[config.mk]
export PLATFORM = asap7
export DESIGN_NAME = pipe_stage_reg
export DESIGN_NICKNAME = d
export VERILOG_FILES = /design/src/rtl/pipe_stage_reg.sv
export SDC_FILE = /design/constraint.sdc
export NUM_CORES = 1
export LEC_CHECK = 0
export BUFFER_PORTS_ARGS = -buffer_cell BUFx4_ASAP7_75t_R
export CAP_MARGIN = 10
export CORE_ASPECT_RATIO = 0.8
export CORE_MARGIN = 1
export CORE_UTILIZATION = 35
export CORNER = BC
export CTS_CLUSTER_SIZE = 10
export DETAILED_ROUTE_END_ITERATION = 10
export PLACE_DENSITY = 0.55
export RECOVER_POWER = 25
export SLEW_MARGIN = 20
export SYNTH_ARGS = -nofsm -noshare
export SYNTH_HDL_FRONTEND = slang
export SYNTH_SLANG_ARGS = --single-unit
[constraint.sdc]
# times in ps, capacitances in fF
create_clock -name Clock -period 230 [get_ports Clock]
set_input_delay 46 -clock Clock [delete_from_list [all_inputs] [get_ports Clock]]
set_output_delay 46 -clock Clock [all_outputs]
set_load 0.5 [all_outputs]
[src/rtl/pipe_stage_reg.sv]
// Generic pipeline stage register: main + skid entry, valid/ready handshake, flush-to-bubble.
// Optional performance counters are built only when STAGE_PERF_CNT_EN is defined.
module pipe_stage_reg #(
  parameter int CTRL_W = 8,
  parameter int DATA_W = 96,
  parameter int CNT_W  = 16
) (
  input  logic              Clock,
  input  logic              Reset,
  input  logic              Flush,
  input  logic              In_Valid,
  output logic              In_Ready,
  input  logic [CTRL_W-1:0] In_Ctrl,
  input  logic [DATA_W-1:0] In_Data,
  output logic              Out_Valid,
  input  logic              Out_Ready,
  output logic [CTRL_W-1:0] Out_Ctrl,
  output logic [DATA_W-1:0] Out_Data,
  output logic [CNT_W-1:0]  StallCount,
  output logic [CNT_W-1:0]  BubbleCount
);

  // Handshake: a transfer happens on a rising Clock edge where valid and ready are both 1.
  // In_Ready and Out_Valid are decoded from the registered state only, so neither
  // depends combinationally on the opposite side of the stage.
  typedef enum logic [1:0] {
    ST_EMPTY = 2'd0,
    ST_ONE   = 2'd1,
    ST_FULL  = 2'd2
  } state_t;

  state_t              r_state;
  state_t              w_state_nxt;

  logic [CTRL_W-1:0]   r_main_ctrl;
  logic [DATA_W-1:0]   r_main_data;
  logic [CTRL_W-1:0]   r_skid_ctrl;
  logic [DATA_W-1:0]   r_skid_data;

  logic                w_acc;
  logic                w_rel;
  logic                w_load_main_in;
  logic                w_load_main_skid;
  logic                w_load_skid;

  assign Out_Valid = (r_state != ST_EMPTY);
  assign In_Ready  = (r_state != ST_FULL);
  assign w_acc     = In_Valid & In_Ready;
  assign w_rel     = Out_Valid & Out_Ready;

  // Bubbles must never leak control bits such as RegWrite or MemWrite downstream.
  assign Out_Ctrl  = Out_Valid ? r_main_ctrl : '0;
  assign Out_Data  = r_main_data;

  always_comb begin
    w_state_nxt      = r_state;
    w_load_main_in   = 1'b0;
    w_load_main_skid = 1'b0;
    w_load_skid      = 1'b0;
    case (r_state)
      ST_EMPTY: begin
        if (w_acc) begin
          w_state_nxt    = ST_ONE;
          w_load_main_in = 1'b1;
        end
      end
      ST_ONE: begin
        if (w_acc && !w_rel) begin
          w_state_nxt = ST_FULL;
          w_load_skid = 1'b1;
        end else if (!w_acc && w_rel) begin
          w_state_nxt = ST_EMPTY;
        end else if (w_acc && w_rel) begin
          w_load_main_in = 1'b1;
        end
      end
      ST_FULL: begin
        if (w_rel) begin
          w_state_nxt      = ST_ONE;
          w_load_main_skid = 1'b1;
        end
      end
      default: begin
        w_state_nxt = ST_EMPTY;
      end
    endcase
    // Flush squashes everything held and anything offered this cycle.
    if (Flush) begin
      w_state_nxt      = ST_EMPTY;
      w_load_main_in   = 1'b0;
      w_load_main_skid = 1'b0;
      w_load_skid      = 1'b0;
    end
  end

  always_ff @(posedge Clock) begin
    if (Reset) begin
      r_state     <= ST_EMPTY;
      r_main_ctrl <= '0;
      r_main_data <= '0;
      r_skid_ctrl <= '0;
      r_skid_data <= '0;
    end else begin
      r_state <= w_state_nxt;
      if (w_load_main_in) begin
        r_main_ctrl <= In_Ctrl;
        r_main_data <= In_Data;
      end else if (w_load_main_skid) begin
        r_main_ctrl <= r_skid_ctrl;
        r_main_data <= r_skid_data;
      end
      if (w_load_skid) begin
        r_skid_ctrl <= In_Ctrl;
        r_skid_data <= In_Data;
      end
    end
  end

`ifdef STAGE_PERF_CNT_EN
  // Saturating counters; only Reset clears them, Flush leaves them alone.
  localparam logic [CNT_W-1:0] CNT_MAX = '1;

  logic [CNT_W-1:0] r_stall_cnt;
  logic [CNT_W-1:0] r_bubble_cnt;

  always_ff @(posedge Clock) begin
    if (Reset) begin
      r_stall_cnt  <= '0;
      r_bubble_cnt <= '0;
    end else begin
      if (Out_Valid && !Out_Ready && (r_stall_cnt != CNT_MAX)) begin
        r_stall_cnt <= r_stall_cnt + 1'b1;
      end
      if (!Out_Valid && (r_bubble_cnt != CNT_MAX)) begin
        r_bubble_cnt <= r_bubble_cnt + 1'b1;
      end
    end
  end

  assign StallCount  = r_stall_cnt;
  assign BubbleCount = r_bubble_cnt;
`else
  assign StallCount  = '0;
  assign BubbleCount = '0;
`endif

endmodule

# Word-level counts from Yosys, hierarchy flattened
# Cells that the tools add are included.
# op_classes
n_mux	22
bitwise	2
eq_ne	6
n_reduce_logical	10
# ops
cell	n
2-to-1 mux 96 bit	2
2-to-1 mux 8 bit	3
2-to-1 mux 1 bit	11
2-to-1 mux 2 bit	4
!= test 2 bit (second input constant)	3
case mux 2 bit (3 select lines)	1
nonzero test 2 bit	2
logical AND 1 bit	3
!= test 3 bit (second input constant)	1
AND reduction 3 bit	1
AND 1 bit	2
equality test 2 x 1 -> 1 bit (second input constant)	1
equality test 2 bit (second input constant)	1
zero test 1 bit	2
zero test 2 bit	1
case mux 1 bit (2 select lines)	1
OR reduction 2 bit	1
# word_totals
regBits	210
in_bits	109
elab_cells	45
out_inout_bits	138

# Logic depth before layout (Yosys ltp)
# Gate-level depths: netlist of run 1.
# logic_depth
depth_word	9
mapped_depth	8
mapped_depth_nobuf	4

# Worst setup path after synthesis of run 1
# Ideal clock, no wire load.
# synth_path
path_type	register to register
start	register r_state[0]
end	register r_skid_ctrl[0]
setup_ps	15.2
path_stages_with_launch	9
period_less_slack_ps	184.0
required_ps	214.8
arrival_time_ps	168.9
path_buffers	4
slack_ps	46.0
path_cell_list	DFFHQNx1 BUFx6f OR2x2 OR3x1 BUFx6f BUFx6f BUFx12f NAND2x1 OA211x2
# synth_between
elab_chain_cells	7
word_cells_on_any_way	10
cone_classes	2 x eq/ne; 3 x mux; 2 x bitwise; 3 x reduce/logical
# synth_lines
item	line_no	source
start: declaration	32	state_t r_state;
start signal: assignment	104	r_state <= w_state_nxt;
nonzero test 2 bit	46	assign Out_Valid = (r_state != ST_EMPTY);
AND 1 bit	49	assign w_rel = Out_Valid & Out_Ready;
zero test 1 bit	68	if (w_acc && !w_rel) begin
logical AND 1 bit	68	
2-to-1 mux 1 bit	68	
2-to-1 mux 1 bit (*)	60	case (r_state)
2-to-1 mux 1 bit (*)	88	if (Flush) begin
end signal: assignment	113	r_skid_ctrl <= In_Ctrl;
end: declaration	37	logic [CTRL_W-1:0] r_skid_ctrl;
# Mark *: on every way between the ends. The rest lies on a longest branch, timed or not.
# A chain may end at the register's enable or synchronous reset.

# Worst setup path in the final report of run 1
# layout_path
start	register r_state[0]
end	register r_skid_data[9]
# layout_between
elab_chain_cells	7
word_cells_on_any_way	10
cone_classes	2 x eq/ne; 3 x mux; 2 x bitwise; 3 x reduce/logical
# layout_lines
item	line_no	source
nonzero test 2 bit	46	
AND 1 bit	49	
zero test 1 bit	68	
logical AND 1 bit	68	
2-to-1 mux 1 bit	68	
2-to-1 mux 1 bit (*)	60	
2-to-1 mux 1 bit (*)	88	
end signal: assignment	114	r_skid_data <= In_Data;
end: declaration	38	logic [DATA_W-1:0] r_skid_data;
# Marked as above.

==> impl_summary.md, run 1 <==
Status
The run finished with clean final reports.

Layout
The number of filler instances in the final layout is approximately 1800. The register cell area after layout is 61.3 sq um. At the end of the flow the core is filled with cells to approximately 46%. In the final layout, the multi-input gates occupy 54.2 sq um. The layout overhead on the synthesized area is 28.8%.

The repair_antennas step left the layout with diodes totalling 0. The post-route netlist has 39.3% of its cells at a drive strength greater than 1. The final net count is 1381.

Timing
Subtracting the final worst setup slack from the clock period gives 226 ps. The final count of hold timing violations is 0. Across the routed clock network, the largest skew measured is 8.39 ps.

The fraction of the cycle the final worst path needs is 98.4%. The total count of max-transition violations in the final report was 0. Setup repair after global routing left no endpoint under its margin. The smallest hold slack is 5.89 ps. The pin slew with the least headroom to its limit is roughly 90 ps. Adding up every negative setup slack in the final design gives 0 ps.

The relative max-transition margin is between 70% and 80%. The maximum clock frequency is ~4400 MHz. Setup violations remaining at the end of the flow were counted as 0.

Global routing
Global routing finished with a remaining overflow of 0. The first-pass GRT wire length is about 4.8 mm. Global routing used 8.05% of the available tracks across all layers. Entering global routing, the biggest net connects 63 pins. The number of global-route vias before repair came to 9159.

Critical path
The slack of the worst reg-to-reg path is 4 ps. The startpoint identified for the worst register-to-register timing path is r_state[0]. Traced cell by cell, the critical path runs through BUFx2, OR2x2, OR3x4, BUFx6f, NAND2x1, OA211x2. By startpoint and endpoint, the worst setup path is classified as register to register.

The delay of the slowest cell on the worst path is around 45 ps. The type of destination of the critical path is a register. Among all stages on the critical path, the largest delay is contributed by OR3x4.

The startpoint class of the critical path is a register. Data on the critical path is required at its endpoint by 285 ps. The critical path launch point is r_state[0]. The top fanout value on the critical path is 34. Measured in cells, the most critical reg-to-reg path has a length of 6. The largest delay contributor family on the critical path is simple AND/OR/NAND/NOR gates. STA puts the critical path data arrival time at ~280 ps. The critical path contains buffers and inverters numbering 2 combined.

The endpoint identified for the worst register-to-register timing path is r_skid_data[9].

Route
The average vias per placed instance is 6.88. For this block, wires on M2 add up to approximately 1.3 mm. The residual DRC count is 0. The first-iteration detailed-routing DRC count is 167. The M4 wirelength from detailed routing is approximately 300 um. The routed wire length per instance is 2.22 um. The total iterations of the first detailed-routing run is 4. In this run the remaining antenna-violating nets after routing total 0. The routed layout has 9605 vias. The routed design uses about 1.3 mm of M3 wire. The sum of routed wire length over all layers is 3.10 mm. The highest routing layer actually used is M5.

Die
247 I/O pins were placed. The x dimension of the die is around 24 um. The die is just under 20 um tall. The floorplan step defined a die boundary enclosing between 400 and 500 sq um. For this configuration, the core starts out at a cell density of 35.5%. The core box area is 365 sq um. The number of placement rows is 63.

Logic synthesis
The cell area that synthesis handed to floorplanning was 129 sq um. The main flop type after synthesis is DFFHQNx1. A synthesized cell averages 0.133 sq um.

The async set-reset flop share out of synthesis is 0%. In the synthesized netlist, the number of instances is 973. Synthesis inferred 210 register bits.

The synthesis warning total is 1. The register area share after synthesis is a little under half. The synthesized netlist contains 21 unique library cells.

CTS
The root buffer cell is BUFx8. In this run, CTS created clock tree buffers numbering 24. The clock sink count is 210. The clock transition at the registers of the reported paths is about 9 ps.

The maximum buffer depth of the clock tree is 3. The later pin in the worst-skew pair is clocked with a latency of 70 ps. The TritonCTS clock tree is done.

CTS built an H-tree with a depth of 1.

Worst hold path
For hold timing, the worst endpoint is Out_Data[18]. The hold-critical path depth is 3. The worst hold path begins at In_Data[18]. The tightest min-delay check is of the input port to register type.

Power and ir drop
The maximum VDD drop is 10700 uV. The leakage power of the design is 0.112 uW. The power per cell area is 19900 nW/um^2.

Place
The final HPWL from detailed placement is 1.97 mm. The placer's final routability congestion estimate is approximately 0.5. The number of port buffers is roughly 210.

Flow run
The max-cap check violation count is 0.
-- cell type report --
class / count / share of cell area, %
flip-flops and latches: 210 / 36.8
multi-input cells: 546 / 32.5
repair buffers: 356 / 20.4
clock buffers: 25 / 4.55
inverters: 102 / 2.70
well taps: 126 / 2.20
tie cells: 32 / 0.840
-- worst reg2reg max path, stage by stage, from the launching register on --
cell and delay [ps]:
DFFHQNx2 45, BUFx2 20, OR2x2 20, OR3x4 45
BUFx6f 26, NAND2x1 34, OA211x2 21
-- flip-flops by register name, indices dropped and copies added (netlist names) --
signal,count
r_state,2
Out_Data,96
r_skid_ctrl,8
r_skid_data,96
r_main_ctrl,8
-- layer usage --
| layer | vias to the layer above | global-route usage, % |
|---|---|---|
| M1 | 3800 | - |
| M6 | 0 | 0 |
| M7 | - | 0 |
| M2 | 5056 | 20.0 |
| M3 | 566 | 14.2 |
| M4 | 183 | 2.93 |
| M5 | 0 | 2.47 |
-- timing repair --
| action | CTS | global route |
|---|---|---|
| setup endpoints to repair | 9 | 0 |
| hold buffers | 105 | 0 |
| resized for setup | 3 | 0 |
| setup buffers | 3 | 0 |
| hold endpoints to repair | 123 | 0 |
-- cell usage in the layout, fill, tap and decap left out --
master	Yosys	layout
BUFx24	0	1
OAI21x1	1	1
TIELOx1	1	32
OAI22x1	1	1
DFFHQNx2	0	2
AND3x1	1	1
AND2x2	2	1
NOR2x1	10	9
BUFx4	0	214
BUFx8	0	3
BUFx2	68	107
AND4x2	0	2
OR4x2	0	1
OA21x2	2	2
OA211x2	104	104
OR2x2	1	1
INVx2	2	3
DFFHQNx1	210	208
AND2x4	0	1
AND4x1	3	1
INVx1	100	99
BUFx3	38	17
AO32x1	104	104
BUFx6f	6	17
BUFx16f	0	22
NOR2x2	0	1
NAND2x1	315	315
OR3x4	0	1
-- Yosys cell counts, types with 3 or more instances --
library cell / n / share of area (%)
AO32x1: 104 / 9.4
DFFHQNx1: 210 / 47
BUFx2: 68 / 3.8
NAND2x1: 315 / 21
INVx1: 100 / 3.4
NOR2x1: 10 / 0.68
BUFx6f: 6 / 0.68
AND4x1: 3 / 0.24
OA211x2: 104 / 9.4
BUFx3: 38 / 2.6
-- logic make-up after synthesis --
family	share of synthesized area, %
AND/OR/NAND/NOR	22.6
buffers and inverters	10.9
other	0.0338
flip-flops	47.3
AO/OA/AOI/OAI	19.1
-- per-stage QoR --
stage / cells / setup WS [ps] / instance area (sq um) / power (uW)
after floorplan: 1004 / 46.0 / 131 / 1680
after global placement: 1264 / 14.7 / 151 / 1820
after detailed placement: 1264 / 13.5 / 151 / 1820
after CTS: 1397 / 6.13 / 167 / 3340
after global routing: 1397 / 1.16 / 167 / 3400
final: 1397 / 3.58 / 167 / 3310
-- report_power, final --
| part | switching [uW] | internal (uW) | total [uW] |
|---|---|---|---|
| logic | 127 | 209 | 336 |
| registers | 37.0 | 1460 | 1490 |
| clock network | 555 | 930 | 1480 |
| total | 718 | 2600 | 3310 |
-- worst max-delay path by stage --
stage,depth (start not counted),endpoint,slack (ps)
5_1_grt,6,r_skid_data[9],1
2_1_floorplan,8,r_skid_ctrl[0],46
3_3_place_gp,6,Out_Data[89],15
6_report,6,r_skid_data[9],4
3_5_place_dp,6,r_skid_data[65],13
4_1_cts,3,Out_Ctrl[1],6
Power figures use the tool's default switching activity.
==> run 2: changes to the inputs <==
Settings changed: PLACE_DENSITY 0.55 to not set, PLACE_DENSITY_LB_ADDON set to 0.3.
==> impl_summary.md, run 2 (same netlist as run 1, synthesis figures left out) <==
Timing
Setup repair after global routing could not meet its margin everywhere. The maximum clock frequency is between 4000 and 5000 MHz. The worst path uses a little over nine tenths of the clock period. The pin slew with the least headroom to its limit is 89.5 ps. The total count of max-transition violations in the final report is 0.

The worst path meets setup with 3.51 ps of slack. Setup violations remaining at the end of the flow were counted as 0. The final-layout setup total negative slack is 0 ps. The final count of hold timing violations is 0. The smallest clock period supported by the final layout is computed as 226 ps.

The relative max-transition margin is 72.0%. The worst-case clock skew is about 6.4 ps.

Route
After detailed routing, the average wire length per cell comes to 2.17 um. For this block, the routed nets add up to 3.05 mm of wire. Across all layers, the routed design uses between 9000 and 10000 vias.

The first-iteration detailed-routing DRC count is 235. Dividing the detail-routed via count by the number of cells gives 6.91. After detailed routing, the number of remaining DRC violations is 0. The number of antenna-violating nets in the routed design is 0. Before antenna repair, the detailed router went through 4 iterations.

Global routing
The first global-routing pass estimated 4.74 mm of wire. The pin count of the biggest net entering global routing is 71. The M3 routing resource usage after global routing is 14.2%.

For this run the aggregate overflow at the end of global routing stands at 0. The global routing usage on M4 is 3.05%. The number of global-route vias before repair is about 9300. Global routing consumed, on the M2 layer, 19.7% of the routing resources. The peak-usage layer in the global routing report is M2. The total routing resource utilization after global routing is under 10%.

Critical path
The startpoint class of the critical path is a register. The slack of the worst reg-to-reg path is 9 ps. The worst setup path is captured at a primary output. The cell count of the worst reg-to-reg path is 6.

The worst register-to-register path begins at r_state[1]. Data on the critical path is required at its endpoint by 184 ps. The worst register-to-register path ends at r_skid_data[32]. The critical path launch point is r_state[1]. The worst setup path is of the register to primary output kind. Data on the critical path arrives at its endpoint at roughly 180 ps.

In this run the worst path has a maximum fanout of 8.

Layout
The most common cell after layout, fill and taps aside is NAND2x1. From synthesis to final layout, the design area changed by 29.1%. The count of cells in the finished layout, fillers not included, comes to 1405.

The top cell types in the final layout, fill and taps aside, are NAND2x1, BUFx4, DFFHQNx1. The post-route netlist has 39.6% of its cells at a drive strength greater than 1. The number of antenna diodes is 0. The final net count is 1389.

Power and ir drop
The maximum VDD drop is 8800 uV. Combinational logic burns about 10% of the power. For this design the static power due to leakage is ~0.11 uW. In this run switching power makes up 21.5% of total power. The share of total power dissipated in sequential elements is 45.1%. The power per cell area is between 15000 and 20000 nW/um^2. For this design the total switching power over the nets is 713 uW. The internal power of the cells totals between 2000 and 3000 uW. Summing internal, switching and leakage power gives 3310 uW. The clock network burns 44.7% of the power.

Place
The number of port buffers is 214. Routability-driven placement finished with a final weighted congestion of 0.535. The number of placed cells counting well taps is 1272. The pre-CTS setup slack is 8.16 ps. After legalization and detailed placement, the total HPWL measured 2.03 mm.

Die
The starting utilization of the core area is 35.5%. The x dimension of the die is 23.5 um. The height of the chip is ~19 um. In this run the core area contains 63 standard-cell rows.

The core box area is 365 sq um. The number of primary I/O pins is 247. The die covers between 400 and 500 sq um.

CTS
The tree is rooted in a BUFx8. The TritonCTS clock tree is done. Counting every sink on the clock net gives 210. The clock transition at the registers of the reported paths is 9 ps. The maximum buffer depth of the clock tree is 3.

The number of buffers created by CTS is 24. The maximum level of the CTS H-tree is 1. At the later pin of the worst-skew pair, clock insertion delay measures 70 ps.

Flow run
Across the run, the number of max-cap violations was 0.

Worst hold path
The hold-critical path depth is 3. The startpoint of the most critical hold path is Out_Ready. The tightest min-delay check is of the input port to register type. The hold-critical path endpoint is r_state[1].

Status
The run finished with clean final reports.
run 2: cell types whose count changed in the layout (fill, tap and decap cells not counted):
| cell | before | now |
|---|---|---|
| BUFx3 | 17 | 27 |
| BUFx2 | 107 | 104 |
| AND2x2 | 1 | 2 |
| BUFx24 | 1 | 0 |
| BUFx4 | 214 | 213 |
| BUFx4f | 0 | 1 |
| BUFx6f | 17 | 18 |
| DFFHQNx1 | 208 | 209 |
| DFFHQNx2 | 2 | 1 |
run 2: area by class of cell:
class | instances | area [sq um]
fillers | 1700 | 198
flip-flops and latches | 210 | 61.3
multi-input cells | 547 | 54.3
repair buffers | 363 | 34.4
clock buffers | 25 | 7.58
inverters | 102 | 4.51
well taps | 126 | 3.67
tie cells | 32 | 1.40
run 2: worst max path at each step:
stage / endpoint / cells after the start
3_5_place_dp: r_skid_data[81] / 6
6_report: Out_Ctrl[7] / 3
4_1_cts: Out_Ctrl[5] / 4
2_1_floorplan: r_skid_ctrl[0] / 8
5_1_grt: Out_Ctrl[7] / 3
3_3_place_gp: r_skid_data[79] / 6
run 2: repair_timing:
action	4_1_cts	5_1_grt
endpoints found under the setup margin	9	9
resized for setup	2	1
gates cloned	0	1
setup buffers	1	2
hold buffers	104	0
hold endpoints to repair	115	0
pin swaps	0	1
run 2: metrics by stage:
step                      area (sq um)  hold slack [ps]  util [%]
after CTS                          167             2.75      45.8
after detailed placement           152             49.8      41.6
after global routing               167             2.11      45.8
final                              167             5.64      45.8
after floorplan                    131             48.6         -
after global placement             152             50.1      41.6
run 2: layer usage:
metal / vias up / wire [um]
M7: - / 0
M3: 595 / 1300
M1: 3817 / -
M4: 178 / 310
M6: 0 / 0
M2: 5123 / 1290
M5: 0 / 148
run 2: worst max-delay path, stage by stage, from the launching register on:
cell,delay (ps)
DFFHQNx2,55
AND2x2,29
NOR2x1,9
BUFx4,18
run 2: power by group through the flow:
| stage | Clock (uW) | Sequential (uW) | Combinational [uW] |
|---|---|---|---|
| after floorplan | 0 | 1520 | 156 |
| after global placement | 0 | 1530 | 298 |
| after detailed placement | 0 | 1530 | 298 |
| after CTS | 1500 | 1490 | 339 |
| after global routing | 1540 | 1490 | 357 |
| final | 1480 | 1490 | 339 |
==> run 3: changes to the inputs <==
Settings changed: CELL_PAD_IN_SITES_DETAIL_PLACEMENT set to 0, CELL_PAD_IN_SITES_GLOBAL_PLACEMENT set to 1.
==> impl_summary.md, run 3 (same netlist as run 1, synthesis figures left out) <==
Status
The run finished, with violations left. The checks that failed: setup timing.

Global routing
The total routing resource utilization after global routing is 7.86%. The pin count of the biggest net entering global routing is 105. The number of global-route vias before repair is about 9300.

The total global routing overflow is 0. The first-pass GRT wire length is approximately 4.7 mm.

Route
The first-iteration detailed-routing DRC count is between 200 and 250. The routed wire length per instance is 2.15 um. The total number of vias is slightly below 10000.

The residual DRC count is 0. For this run, the detailed router's first-pass iteration total came to 4. The detail route stage leaves a number of antenna-violating nets equal to 0. The average vias per placed instance is 6.97. After detailed routing, the total wire length is slightly above 3 mm.

CTS
The maximum level of the CTS H-tree is 1. TritonCTS created 24 clock buffers. CTS placed an instance of BUFx8 at the clock tree root. The maximum buffer depth of the clock tree is 3.

The later-pin clock latency in the skew report is between 60 and 70 ps. The clock transition at the registers of the reported paths is 9 ps. TritonCTS built the clock tree.

The clock sink count is 210.

Die
The core box area is approximately 360 sq um. The number of placement rows is 63. Once the floorplan was initialized, standard cells occupied 35.5% of the core. The floorplan step defined a die boundary enclosing around 450 sq um. The height of the chip is 19.2 um. In this run the horizontal extent of the chip is 23.5 um. Pin placement for this block handled around 250 I/O pins.

Flow run
The tool flagged a number of max-cap violations equal to 0.

Place
Routability-driven placement finished with a final weighted congestion of 0.542. The pre-CTS setup slack is 9.68 ps. Buffers placed on the I/O ports in this run total 214. Detailed placement finished with a half-perimeter wire length of between 1.5 and 2 mm.

Timing
The relative max-transition margin is about 52%. The final critical path time including I/O delays and setup is 231 ps. Setup repair after global routing could not meet its margin everywhere.

The maximum clock frequency is 4320 MHz. The smallest hold slack is 5.23 ps. The pin slew with the least headroom to its limit is 155 ps. Dividing the final minimum period by the clock period gives 101%. Setup total negative slack on the finished layout was measured at -5.99 ps. The post-route worst setup slack is -1.43 ps. The total setup violations reported at the end of the flow is 6. The final count of hold timing violations came to 0. On the final layout, the worst clock skew is 7.11 ps. The total count of max-transition violations in the final report is 0.

Power and ir drop
Dividing total power by cell area gives a power density of 19600 nW/um^2. Across the VDD grid, the largest voltage drop is around 9100 uV. For this design the static power due to leakage is around 0.12 uW. The internal portion of the total power is 2600 uW. The share of total power in sequential cells is 45.2%. The part of the total power dissipated in combinational logic is roughly 10%. The completed layout was analyzed and its total power is 3310 uW. The switching component of the power is just over 700 uW.

Of the total power, the clock network draws 44.6%. The switching share of total power is between 20% and 30%.

Critical path
In this run the worst path has a maximum fanout of 20. Traced cell by cell, the critical path runs through BUFx2, NAND2x1, OR3x4, BUFx3, BUFx6f, BUFx6f, NAND2x1, OA211x2. Among all stages on the critical path, the largest delay is contributed by DFFHQNx2. The start-to-end type of the worst setup path is register to register. For the worst setup path, the data arrival time is roughly 280 ps.

For this run, the slowest stage of the critical path takes 46 ps. The data required time of the worst path is 283 ps. The worst setup path is captured at a register. The startpoint class of the critical path is a register.

Layout
The number of antenna diodes is 0. The share of post-route cells with drive strength above 1 is 40.2%. The layout overhead on the synthesized area is 30.6%. The final layout contains roughly 1400 nets. In the final layout, the multi-input gates occupy 54.8 sq um.

Leaving out fill and tap cells, the most frequent cells in the layout are NAND2x1, BUFx4, DFFHQNx1, BUFx2. The library cell used most frequently in the layout, excluding fill and tap cells, is NAND2x1. Registers take 61.3 sq um. The number of filler instances in the final layout is 1814.

Worst hold path
In this run the worst hold path is classified as input port to register.
run 3: cell types whose count changed in the layout (fill, tap and decap cells not counted), sizes merged:
cell | before | now
BUF | 388 | 389
run 3: repair_timing:
item	4_1_cts	5_1_grt
gates cloned	0	2
pin swaps	0	3
endpoints found under the hold margin	127	0
resized for setup	3	12
endpoints found under the setup margin	9	24
setup buffers	2	6
hold buffers	104	0
run 3: worst paths after layout:
path	cells past startpoint	slack [ps]	to	start
worst min register to register	2	45	Out_Data[25]	r_skid_data[25]
worst max-delay path	8	-1	r_skid_data[55]	r_state[1]
worst max register to register	8	-1	r_skid_data[55]	r_state[1]
worst min-delay path	3	5	r_state[1]	Out_Ready
run 3: stage by stage:
step / utilization [%] / area [sq um] / instances
2_1_floorplan: - / 131 / 1004
3_3_place_gp: 41.7 / 152 / 1267
3_5_place_dp: 41.7 / 152 / 1267
4_1_cts: 46.0 / 168 / 1398
5_1_grt: 46.4 / 169 / 1406
6_report: 46.4 / 169 / 1406
run 3: final cells by class:
cell class	count	area share, %
sequential	210	36.2
multi-input combinational	547	32.4
timing repair buffer	364	21.3
clock buffer	25	4.48
inverter	102	2.66
tap	126	2.17
tie	32	0.828
run 3: worst max-delay path: cells and delay by family (launching register included):
| kind | cells | cell delay [ps] |
|---|---|---|
| AOI/OAI and AO/OA | 1 | 20 |
| and+or+nand+nor | 3 | 62 |
| DFF | 1 | 46 |
| buffers and inverters | 4 | 77 |
run 3: power groups by stage:
stage | Sequential, uW | Combinational [uW] | Clock, uW
3_3_place_gp | 1530 | 294 | 0
4_1_cts | 1490 | 336 | 1500
2_1_floorplan | 1520 | 156 | 0
6_report | 1490 | 338 | 1480
5_1_grt | 1490 | 356 | 1550
3_5_place_dp | 1530 | 293 | 0
run 3: routing by layer:
| layer | share of wire, % | vias up | global-route usage [%] | routed length (um) |
|---|---|---|---|---|
| M1 | - | 3819 | - | - |
| M2 | 41 | 5206 | 18.7 | 1250 |
| M3 | 44 | 565 | 14.8 | 1340 |
| M4 | 8.9 | 205 | 2.64 | 268 |
| M5 | 5.5 | 0 | 2.38 | 167 |
| M6 | 0 | 0 | 0 | 0 |
| M7 | 0 | - | 0 | 0 |
